`src/rtl/handshake_sync_tx_if.sv`:
```
// Bus bundle for the sending side of a 4-phase req/ack CDC link.
// master = transmitter (handshake_sync_tx), slave = source/receiver environment.
interface handshake_sync_tx_if #(
  parameter int DATA_W = 8
);
  logic              src_valid;
  logic [DATA_W-1:0] src_data;
  logic              src_ready;
  logic              ack_b;
  logic              req_a;
  logic [DATA_W-1:0] data_a;
  logic              done;
  logic              err_clr;
  logic              timeout_err;

  modport master (
    input  src_valid, src_data, ack_b, err_clr,
    output src_ready, req_a, data_a, done, timeout_err
  );

  modport slave (
    output src_valid, src_data, ack_b, err_clr,
    input  src_ready, req_a, data_a, done, timeout_err
  );
endinterface

```
`src/rtl/handshake_sync_tx.sv`:
```
// 4-phase req/ack transmitter: takes a word via valid/ready, holds it on data_a
// under req_a, synchronises the receiver's ack and flags stalled phases.
module handshake_sync_tx #(
  parameter int DATA_W      = 8,
  parameter int SYNC_STAGES = 2,
  parameter int TIMEOUT     = 255
) (
  input  logic                clk_a,
  input  logic                rst_a,
  handshake_sync_tx_if.master bus
);

  typedef enum logic [1:0] {
    IDLE,
    REQ,
    REL
  } state_t;

  localparam int CNT_W = (TIMEOUT > 1) ? $clog2(TIMEOUT + 1) : 1;
  localparam logic [CNT_W-1:0] CNT_MAX = CNT_W'(TIMEOUT);

  generate
    if (SYNC_STAGES < 2) begin : g_bad_sync
      $error("SYNC_STAGES must be at least 2");
    end
  endgenerate

  state_t                 state_q;
  logic [SYNC_STAGES-1:0] ack_sync_q;
  logic                   req_q;
  logic                   done_q;
  logic                   err_q;
  logic [DATA_W-1:0]      data_q;
  logic [CNT_W-1:0]       cnt_q;
  logic [CNT_W-1:0]       cnt_d;

  logic ack_sync;
  logic src_ready;
  logic accept;
  logic in_phase;
  logic advance;
  logic err_set;

  assign ack_sync  = ack_sync_q[SYNC_STAGES-1];
  assign src_ready = (state_q == IDLE) && !ack_sync;
  assign accept    = src_ready && bus.src_valid;
  assign in_phase  = (state_q == REQ) || (state_q == REL);

  always_comb begin
    advance = 1'b0;
    case (state_q)
      IDLE:    advance = accept;
      REQ:     advance = ack_sync;
      REL:     advance = !ack_sync;
      default: advance = 1'b1;
    endcase
  end

  always_comb begin
    cnt_d = cnt_q;
    if (advance || !in_phase) begin
      cnt_d = '0;
    end else if (cnt_q != CNT_MAX) begin
      cnt_d = cnt_q + CNT_W'(1);
    end
  end

  // Fire only on the cycle the count reaches the limit so err_clr can take
  // effect while the counter sits saturated in a stalled phase.
  assign err_set = (TIMEOUT != 0) && in_phase && !advance &&
                   (cnt_q != CNT_MAX) && (cnt_d == CNT_MAX);

  always_ff @(posedge clk_a) begin
    if (rst_a) begin
      state_q    <= IDLE;
      ack_sync_q <= '0;
      req_q      <= 1'b0;
      done_q     <= 1'b0;
      err_q      <= 1'b0;
      data_q     <= '0;
      cnt_q      <= '0;
    end else begin
      ack_sync_q <= {ack_sync_q[SYNC_STAGES-2:0], bus.ack_b};
      cnt_q      <= cnt_d;
      done_q     <= 1'b0;

      if (err_set) begin
        err_q <= 1'b1;
      end else if (bus.err_clr) begin
        err_q <= 1'b0;
      end

      case (state_q)
        IDLE: begin
          if (accept) begin
            data_q  <= bus.src_data;
            req_q   <= 1'b1;
            state_q <= REQ;
          end
        end
        REQ: begin
          if (ack_sync) begin
            req_q   <= 1'b0;
            state_q <= REL;
          end
        end
        REL: begin
          if (!ack_sync) begin
            done_q  <= 1'b1;
            state_q <= IDLE;
          end
        end
        default: begin
          req_q   <= 1'b0;
          state_q <= IDLE;
        end
      endcase
    end
  end

  assign bus.src_ready   = src_ready;
  assign bus.req_a       = req_q;
  assign bus.data_a      = data_q;
  assign bus.done        = done_q;
  assign bus.timeout_err = err_q;

endmodule

```
`src/flat_wrapper.sv`:
```
// flat-port wrapper written by rule: the top's interface ports become plain ports
module handshake_sync_tx_flat 
#(
  parameter int DATA_W      = 8,
  parameter int SYNC_STAGES = 2,
  parameter int TIMEOUT     = 255
)
  (clk_a, rst_a, bus_src_valid, bus_src_data, bus_ack_b, bus_err_clr, bus_src_ready, bus_req_a, bus_data_a, bus_done, bus_timeout_err);
  handshake_sync_tx_if #(.DATA_W(DATA_W)) bus_i ();
  input  logic clk_a;
  input  logic rst_a;
  input wire logic [$bits(bus_i.src_valid)-1:0] bus_src_valid;
  input wire logic [$bits(bus_i.src_data)-1:0] bus_src_data;
  input wire logic [$bits(bus_i.ack_b)-1:0] bus_ack_b;
  input wire logic [$bits(bus_i.err_clr)-1:0] bus_err_clr;
  output wire logic [$bits(bus_i.src_ready)-1:0] bus_src_ready;
  output wire logic [$bits(bus_i.req_a)-1:0] bus_req_a;
  output wire logic [$bits(bus_i.data_a)-1:0] bus_data_a;
  output wire logic [$bits(bus_i.done)-1:0] bus_done;
  output wire logic [$bits(bus_i.timeout_err)-1:0] bus_timeout_err;
  assign bus_i.src_valid = bus_src_valid;
  assign bus_i.src_data = bus_src_data;
  assign bus_i.ack_b = bus_ack_b;
  assign bus_i.err_clr = bus_err_clr;
  assign bus_src_ready = bus_i.src_ready;
  assign bus_req_a = bus_i.req_a;
  assign bus_data_a = bus_i.data_a;
  assign bus_done = bus_i.done;
  assign bus_timeout_err = bus_i.timeout_err;
  handshake_sync_tx #(.DATA_W(DATA_W), .SYNC_STAGES(SYNC_STAGES), .TIMEOUT(TIMEOUT)) u_core (.clk_a(clk_a), .rst_a(rst_a), .bus(bus_i));
endmodule
```
`config.mk`:
```
export PLATFORM = asap7
export DESIGN_NAME = handshake_sync_tx_flat
export DESIGN_NICKNAME = d
export VERILOG_FILES = /design/src/rtl/handshake_sync_tx_if.sv /design/src/rtl/handshake_sync_tx.sv /design/src/flat_wrapper.sv
export SDC_FILE = /design/constraint.sdc
export NUM_CORES = 1
export LEC_CHECK = 0
export BUFFER_PORTS_ARGS = -buffer_cell BUFx3_ASAP7_75t_R
export CELL_PAD_IN_SITES_DETAIL_PLACEMENT = 0
export CELL_PAD_IN_SITES_GLOBAL_PLACEMENT = 1
export CORE_MARGIN = 1
export CORE_UTILIZATION = 37
export CORNER = BC
export CTS_CLUSTER_SIZE = 16
export DETAILED_ROUTE_END_ITERATION = 12
export HOLD_SLACK_MARGIN = 12.0
export PLACE_DENSITY = 0.73
export SLEW_MARGIN = 20
export SYNTH_ARGS = -nofsm -noshare
export SYNTH_HDL_FRONTEND = slang
export SYNTH_SLANG_ARGS = --single-unit
export TNS_END_PERCENT = 1
```
`constraint.sdc`:
```
# times in ps, capacitances in fF
create_clock -name clk_a -period 177 [get_ports clk_a]
set_input_delay 8.85 -clock clk_a [delete_from_list [all_inputs] [get_ports clk_a]]
set_output_delay 8.85 -clock clk_a [all_outputs]
set_load 1 [all_outputs]
```
==> results of run 1 <==
## synth_stat cells (3+ instances only)
| library cell | n |
|---|---|
| OAI21x1 | 3 |
| AO21x1 | 11 |
| OR3x1 | 5 |
| OR4x1 | 3 |
| OA211x2 | 10 |
| AND2x2 | 5 |
| XOR2x2 | 3 |
| DFFHQNx1 | 23 |
| OA21x2 | 5 |
| INVx1 | 19 |
| BUFx2 | 3 |
## cell usage in the layout (no fill, tap or decap), drive strengths merged, types with 2 or more instances in the layout
cell | synthesis | routed
AND2 | 5 | 5
AND3 | 2 | 2
AO21 | 11 | 11
BUF | 3 | 62
DFFHQN | 23 | 23
INV | 19 | 19
NOR2 | 3 | 3
OA21 | 5 | 5
OA211 | 10 | 10
OAI21 | 3 | 3
OR2 | 2 | 2
OR3 | 6 | 6
OR4 | 3 | 3
XOR2 | 3 | 3
## worst paths after layout
check                             startpoint                                 to  slack [ps]  cells past startpoint
min                                    rst_a    u_core.ack_sync_q[1]$_SDFF_PP0_          14                      5
max          u_core.ack_sync_q[1]$_SDFF_PP0_                      bus_src_ready           7                      2
min reg2reg  u_core.ack_sync_q[0]$_SDFF_PP0_    u_core.ack_sync_q[1]$_SDFF_PP0_          34                      1
max reg2reg   u_core.state_q[0]$_SDFFE_PP0P_  u_core.bus.data_a[6]$_SDFFE_PP0P_           8                      4
## metal layers
layer / vias to the layer above / wire (um) / track usage [%]
M1: 463 / - / -
M2: 551 / 96 / 9.71
M3: 48 / 116 / 9.75
M4: 21 / 16 / 2.50
M5: 0 / 17 / 2.29
M6: 0 / 0 / 0
M7: - / 0 / 0
## power groups by stage
stage	Clock [W]	Combinational (W)	Sequential, W
after global placement	0	0.0000621	0.000218
final	0.000163	0.0000772	0.000211
after CTS	0.000165	0.0000770	0.000211
after detailed placement	0	0.0000625	0.000218
after global routing	0.000170	0.0000810	0.000211
after floorplan	0	0.0000387	0.000219
## timing repair
item / in CTS / in global routing
hold buffers: 29 / 1
endpoints found under the hold margin: 20 / 1
setup buffers: 0 / 0
## cells by family (layout without fill, tap and decap cells)
family / Yosys count / in the layout / synth area share (%)
AO/OA/AOI/OAI: 31 / 31 / 23.4
XOR/XNOR: 4 / 4 / 4.66
buffers and inverters: 22 / 81 / 7.63
flip-flops: 23 / 23 / 48.7
AND/OR/NAND/NOR: 23 / 23 / 15.6
## registers in the layout (all words and copies together), names as in the netlist
signal                  cells
u_core.bus.done             1
u_core.bus.data_a           8
u_core.ack_sync_q           2
u_core.state_q              2
u_core.bus.timeout_err      1
u_core.bus.req_a            1
u_core.cnt_q                8
## layout make-up
| class | instances | area (um2) | share of cell area [%] |
|---|---|---|---|
| Tap cell | 44 | 1.28 | 6.37 |
| Sequential cell | 23 | 6.72 | 33.4 |
| Timing Repair Buffer | 58 | 4.64 | 23.0 |
| Clock buffer | 4 | 0.656 | 3.26 |
| Inverter | 19 | 0.831 | 4.13 |
| Multi-Input combinational cell | 58 | 6.01 | 29.8 |
## per-stage QoR
step,instances,area [um2]
6_report,206,20.1
5_1_grt,206,20.1
4_1_cts,205,20.1
3_5_place_dp,172,17.3
3_3_place_gp,172,17.3
2_1_floorplan,103,13.8
## worst max-delay path, stage by stage (launching register included)
cell and delay [ps]:
DFFHQNx1 56, AND3x1 45, BUFx3 21
==> flow_summary.ini, run 1 <==
[timing]
finalSetupViolCount = 0
period_needed_ps = 170
relSlewSlack_pct = 82.4
setup_slack_ps = 7.48
rsz0062_at_grt = false
holdWs_ps = 13.7
timing.setup.tns_ps = 0
fin_crit_sh_pct = 95.8
maxSlewViolCount = 0
hold_viol = 0
tightest_slew_ps = 56.3
clock_skew_ps = 4.02
fmaxAchievable_mhz = 5900

[flow_run]
max_cap_violations = 0

[routing]
dr.pass1.iters = 3
num_vias = 1083
drt-total-wl_um = 246
ant_nets = 0
viasPerCell = 5.26
drcViolationCount = 0
drtIter0Drc = 5
wl_per_cell_um = 1.19

[floorplan]
dieArea_um2 = 65.6
fp.dieH_um = 8.10
die_x_um = 8.10
rows = 22
initial_core_util_pct = 38.3
core_um2 = 35.9
num_io_pins = 25

[power]
power.internal_w = 0.000353
cellLeakagePower_nw = 12.6
finalPower_w = 0.000451
vdd_drop_max_mv = 6.71
power.density_mw_per_mm2 = 22400
combPwrFrac_pct = 17.1
p_sw_share_pct = 21.7
p_sw_w = 0.0000978
p_seq_share_pct = 46.8
power_frac_clock_pct = 36.1

[worst_setup_path]
startpoint_type = flip-flop
worstSetupEndpointType = output port
cp.arrival_ps = 161
critPathKind = reg -> out
cp_max_fo = 10
required_ps = 168

[final_layout]
syn2layout_area_growth_pct = 46.3
layout-drive-gt1-share_pct = 56.2
fin_util_pct = 56.0
final_nets = 176
diodes = 0
nFillCells = 189

[global_route]
grt_overflow = 0
grt_pass1_wl_um = 422
grt_pass1_vias = 1101
grt_use_total_pct = 4.93
grt_max_degree = 15

[placed_design]
preCtsSetupSlack_ps = 10.5
dp_hpwl_um = 177
io_buffers = 24
gp_congestion = 0.507

[logic_synthesis]
yosysWarnings = 1
synth.net_count = 116
synth-main-ff-cell = DFFHQNx1
syn_inst = 103
synth_top_cell_by_area = DFFHQNx1
synth-async-reset-ratio_pct = 0
synth_area_leaders = DFFHQNx1, OA211x2, AO21x1
yosysSeqAreaShare_pct = 48.7
synth_top_area_share_pct = 48.7
synth_area_per_cell_um2 = 0.134
synth_cell_type_count = 21
ys_seq_elements = 23
netlist_area_um2 = 13.8

[clock_tree]
h-tree-depth = 1
cts_resized = 0
clock_sinks = 23
clk_path_buf_depth = 2
clk_latency_ps = 37
root_buffer = BUFx2
numCtsBuffers = 3
clk_pin_slew_worst_paths_ps = 31
cts_tree = built

[status]
outcome = completed

[worst_hold_path]
hp-class = in -> reg
No activity file was read; power rests on OpenSTA's default activity.
==> run 2, diff against run 1 <==
--- a/config.mk
+++ b/config.mk
@@ -6,9 +6,10 @@
 export NUM_CORES = 1
 export LEC_CHECK = 0
+export ABC_AREA = 1
 export BUFFER_PORTS_ARGS = -buffer_cell BUFx3_ASAP7_75t_R
 export CELL_PAD_IN_SITES_DETAIL_PLACEMENT = 0
 export CELL_PAD_IN_SITES_GLOBAL_PLACEMENT = 1
 export CORE_MARGIN = 1
-export CORE_UTILIZATION = 37
+export CORE_UTILIZATION = 38
 export CORNER = BC
 export CTS_CLUSTER_SIZE = 16
==> constraint.sdc (replaced) <==
# times in ps, capacitances in fF
create_clock -name clk_a -period 177 [get_ports clk_a]
set_input_delay 35.4 -clock clk_a [delete_from_list [all_inputs] [get_ports clk_a]]
set_output_delay 35.4 -clock clk_a [all_outputs]
set_load 1 [all_outputs]
==> run 2 against run 1 <==
Net effect:
- clock power fell by 46%
- first-iteration DRC count is 60% higher
- worst hold slack gained 1.2 ps
- clock-buffer cell count did not move
- critical path depth stayed put
- clock skew decreased by 1.0 ps
- sequential power about the same
- via count down 12%
- total power shrank 19%
- die area rose by 6.9%
- critical path type unchanged
==> flow_summary.ini, run 2 <==
[global_route]
grt_max_degree = 19
grt_pass1_vias = 954
grt_pass1_wl_um = 397
grt_overflow = 0
grt_use_total_pct = 4.44

[clock_tree]
h-tree-depth = 1
numCtsBuffers = 3
clk_path_buf_depth = 2
clk_latency_ps = 35
postCtsSetupRepairBufs = 0
cts_tree = built
clk_pin_slew_worst_paths_ps = 29
root_buffer = BUFx2
clock_sinks = 23

[final_layout]
layout.cells.non_filler = 189
layout_common_cells = BUFx3, DFFHQNx1, INVx1, NAND2x1, OA211x2
diodes = 0
layout-drive-gt1-share_pct = 44.8
final_nets = 157
final_area_um2 = 19.3
final_common_cell = BUFx3
syn2layout_area_growth_pct = 25.3

[worst_setup_path]
cp.arrival_ps = 135
r2r_setup_slack_ps = 17
critPathKind = reg -> out
cp_max_fo = 4
cp_cell_sequence = AND3x4 > BUFx3
startpoint_type = flip-flop
slowest_stage = DFFHQNx1
critPathMaxStageDelay_ps = 56
required_ps = 142
worstSetupEndpointType = output port

[flow_run]
max_cap_violations = 0

[logic_synthesis]
synth-main-ff-cell = DFFHQNx1
synth_area_leaders = DFFHQNx1, OA211x2, NAND2x1
synth_top_area_share_pct = 43.4
synth.most_common_cell = DFFHQNx1
synthTopCellsByCount = DFFHQNx1, INVx1, NAND2x1
ys_seq_elements = 23
yosysSeqAreaShare_pct = 43.4
synth_area_per_cell_um2 = 0.137
netlist_area_um2 = 15.4
synth_cell_type_count = 24
synth.net_count = 126
synth_top_cell_by_area = DFFHQNx1
synth-async-reset-ratio_pct = 0
syn_inst = 113
yosysWarnings = 1

[worst_hold_path]
hp-class = in -> reg

[floorplan]
fp.dieH_um = 8.37
initial_core_util_pct = 39.4
rows = 23
die_x_um = 8.37
num_io_pins = 25
dieArea_um2 = 70.1
core_um2 = 39.2

[timing]
relSlewSlack_pct = 80.5
finalSetupViolCount = 0
maxSlewViolCount = 0
hold_viol = 0
period_needed_ps = 171
rsz0062_at_grt = false
timing.setup.tns_ps = 0
clock_skew_ps = 2.98
tightest_slew_ps = 62.5
fmaxAchievable_mhz = 5870
fin_crit_sh_pct = 96.3

[status]
outcome = completed

[routing]
num_vias = 953
wl_per_cell_um = 1.22
drcViolationCount = 0
drtIter0Drc = 8
ant_nets = 0
dr.pass1.iters = 2
viasPerCell = 5.04
drt-total-wl_um = 230

[power]
vdd_drop_max_mv = 4.33
cellLeakagePower_nw = 11.7
power.density_mw_per_mm2 = 19000

[placed_design]
dp.cells = 183
io_buffers = 24
gp_congestion = 0.489
dp_hpwl_um = 192
postPlaceCellArea_um2 = 18.9
## run 2: worst max-delay path, delay by kind of cell (launching register included)
kind          cells  cell delay, ps
simple gates      1              30
flops             1              56
buf+inv           1              13
## run 2: cells by family after synthesis
group / share of synthesized area, %
buffers and inverters: 7.37
AND/OR/NAND/NOR: 27.6
flip-flops: 43.4
XOR/XNOR: 4.34
AO/OA/AOI/OAI: 17.3
## run 2: final timing paths
kind / startpoint / endpoint / cells past startpoint
hold / removal: bus_err_clr / u_core.bus.timeout_err$_SDFFE_PP0P_ / 3
hold reg to reg: u_core.ack_sync_q[0]$_SDFF_PP0_ / u_core.ack_sync_q[1]$_SDFF_PP0_ / 1
setup reg to reg: u_core.state_q[1]$_SDFFE_PP0P_ / u_core.cnt_q[1]$_SDFF_PP0_ / 5
setup / recovery: u_core.state_q[1]$_SDFFE_PP0P_ / bus_src_ready / 2
## run 2: repair_timing
action / in CTS / in global routing
gates resized for setup: 0 / 0
hold endpoints to repair: 5 / 0
hold buffers: 2 / 0
## run 2: per-stage QoR
stage                     power, W  setup WS [ps]  hold slack, ps  utilization (%)
after floorplan           0.000262           15.2            32.7                -
after global placement    0.000285           17.0            33.0             48.2
after detailed placement  0.000285           14.1            34.1             48.2
after CTS                 0.000369           6.31            14.4             49.3
after global routing      0.000377           3.31            13.6             49.3
final                     0.000367           6.50            14.9             49.3
## run 2: power by group
part	switching, W	total, W	internal [W]
Combinational	0.0000279	0.0000639	0.0000360
Sequential	0.00000766	0.000214	0.000207
Clock	0.0000584	0.0000888	0.0000304
## run 2: layout make-up
| class | count | area, um2 |
|---|---|---|
| Multi-Input combinational cell | 67 | 7.60 |
| Sequential cell | 23 | 6.71 |
| Fill cell | 206 | 19.9 |
| Inverter | 20 | 0.904 |
| Tap cell | 46 | 1.34 |
| Clock buffer | 4 | 0.292 |
| Timing Repair Buffer | 29 | 2.51 |
## run 2: layer usage
layer | vias up | wire length [um] | track usage (%)
M4 | 12 | 16 | 2.24
M2 | 490 | 101 | 9.59
M7 | - | 0 | 0
M5 | 0 | 10 | 1.72
M1 | 411 | - | -
M3 | 40 | 102 | 8.29
M6 | 0 | 0 | 0
==> run 3, diff against run 2 <==
- CORE_UTILIZATION: 38 -> 40
- PLACE_DENSITY: 0.73 -> 0.74
- clock period: 177 -> 160 ps (I/O delays scaled with it)
==> run 3 against run 2 <==
Net effect:
- the flow now finishes with violations (setup timing)
- combinational power rose by 27%
- die area decreased by 3.8%
- sequential power is 11% higher
- clock power grew 54%
==> flow_summary.ini, run 3 (synthesis gave the netlist of run 2 again) <==
[timing]
setup_slack_ps = -6.95
holdWs_ps = 14.3
maxSlewViolCount = 0
rsz0062_at_grt = true
fmaxAchievable_mhz = 5990
tightest_slew_ps = 61.6
relSlewSlack_pct = 80.8
fin_crit_sh_pct = 104
hold_viol = 0
finalSetupViolCount = 1
period_needed_ps = 167
clock_skew_ps = 3.00

[final_layout]
syn2layout_area_growth_pct = 34.2
layout-drive-gt1-share_pct = 51.3
layout.cells.non_filler = 200
diodes = 0
final_common_cell = BUFx3
layout_common_cells = BUFx3, DFFHQNx1, INVx1, BUFx2, NAND2x1
final_nets = 170

[worst_hold_path]
holdPathEnd = u_core.bus.req_a$_SDFFE_PP0P_
min-delay-start = rst_a
hp-class = in -> reg
hold_depth = 3

[clock_tree]
clock_sinks = 23
postCtsSetupRepairBufs = 0
clk_path_buf_depth = 2
numCtsBuffers = 3
clk_pin_slew_worst_paths_ps = 30
h-tree-depth = 1
root_buffer = BUFx2
cts_tree = built
clk_latency_ps = 36

[power]
power.density_mw_per_mm2 = 22000
cellLeakagePower_nw = 13.1
vdd_drop_max_mv = 6.53

[worst_setup_path]
required_ps = 128
r2r-start = u_core.cnt_q[1]$_SDFF_PP0_
r2r_end = u_core.bus.timeout_err$_SDFFE_PP0P_
r2r_setup_slack_ps = 2
slowest_stage = DFFHQNx1
worstSetupEndpointType = output port
startpoint_type = flip-flop
critPathKind = reg -> out
cp_cell_sequence = BUFx3 > AND3x4 > BUFx6f
reg2reg_depth = 7
cp.arrival_ps = 135
cp-startpoint = u_core.state_q[0]$_SDFFE_PP0P_
cp_max_fo = 2
critPathMaxStageDelay_ps = 48

[global_route]
grt_max_degree = 19
grt_pass1_wl_um = 424
grt_overflow = 0
grt_use_total_pct = 4.93
grt_pass1_vias = 994

[routing]
wl_m2_um = 90
ant_nets = 0
wl_per_cell_um = 1.23
dr_wl_m3_um = 116
num_vias = 990
viasPerCell = 4.95
drcViolationCount = 0
dr.pass1.iters = 2
highest_layer = M5
drt-total-wl_um = 245
routed-wl-m4_um = 25
drtIter0Drc = 8

[floorplan]
initial_core_util_pct = 42.2
dieArea_um2 = 67.4
core_um2 = 36.6
die_x_um = 8.21
num_io_pins = 25
fp.dieH_um = 8.21
rows = 22

[placed_design]
preCtsSetupSlack_ps = 0.528
dp.cells = 185
io_buffers = 24
gp_congestion = 0.502
dp_hpwl_um = 187

[status]
violations = setup timing
outcome = finished, violations left

[flow_run]
max_cap_violations = 0
-- run 3: cell types whose count changed in the layout (fill, tap and decap cells not counted), moves of 2 or more --
cell / before / now
DFFHQNx2: 0 / 2
BUFx2: 6 / 14
BUFx6f: 0 / 2
BUFx3: 27 / 29
DFFHQNx1: 23 / 21
-- run 3: power breakdown --
| part | switching, W | internal, W | leakage, nW |
|---|---|---|---|
| registers | 0.00000837 | 0.000229 | 3.83 |
| logic | 0.0000339 | 0.0000474 | 8.93 |
| clock network | 0.0000688 | 0.0000682 | 0.359 |
| total | 0.000111 | 0.000345 | 13.1 |
-- run 3: what timing repair did --
item / in CTS / in global routing
hold buffers: 3 / 8
cloned: 0 / 0
setup endpoints to repair: 1 / 6
pin swaps: 0 / 1
resized for setup: 2 / 2
endpoints found under the hold margin: 6 / 8
-- run 3: per-stage QoR --
step	power [W]	util [%]	setup TNS, ps	area [um2]
floorplan	0.000290	-	0	15.5
finish	0.000456	56.7	-6.95	20.7
detailed placement	0.000319	52.7	0	19.3
CTS	0.000452	54.7	-8.04	20.0
global route	0.000467	56.7	-18.2	20.7
global placement	0.000318	52.7	0	19.3
-- run 3: how the worst max path moves through the flow --
| stage | slack [ps] | depth (start not counted) | to |
|---|---|---|---|
| after CTS | -8 | 3 | bus_src_ready |
| after detailed placement | 0.5 | 5 | u_core.cnt_q[1]$_SDFF_PP0_ |
| final | -7 | 3 | bus_src_ready |
| after floorplan | 4 | 5 | u_core.cnt_q[1]$_SDFF_PP0_ |
| after global routing | -11 | 3 | bus_src_ready |
| after global placement | 2 | 7 | u_core.bus.timeout_err$_SDFFE_PP0P_ |
-- run 3: worst max-delay path, delay by kind of cell (launching register included) --
family / cells / cell delay [ps]
buffers and inverters: 2 / 29
and+or+nand+nor: 1 / 22
DFF: 1 / 48
-- run 3: cell type report --
cell class                 instances  area, um2
tap                               44       1.28
timing repair buffer              42       3.63
multi-input combinational         67       7.71
inverter                          20      0.904
clock buffer                       4      0.452
fill                             201       15.8
sequential                        23       6.74
-- run 3: routing by layer --
layer	track usage [%]	up-vias
M6	0	0
M3	9.39	36
M1	-	438
M2	9.78	503
M7	0	-
M5	2.19	0
M4	2.95	13
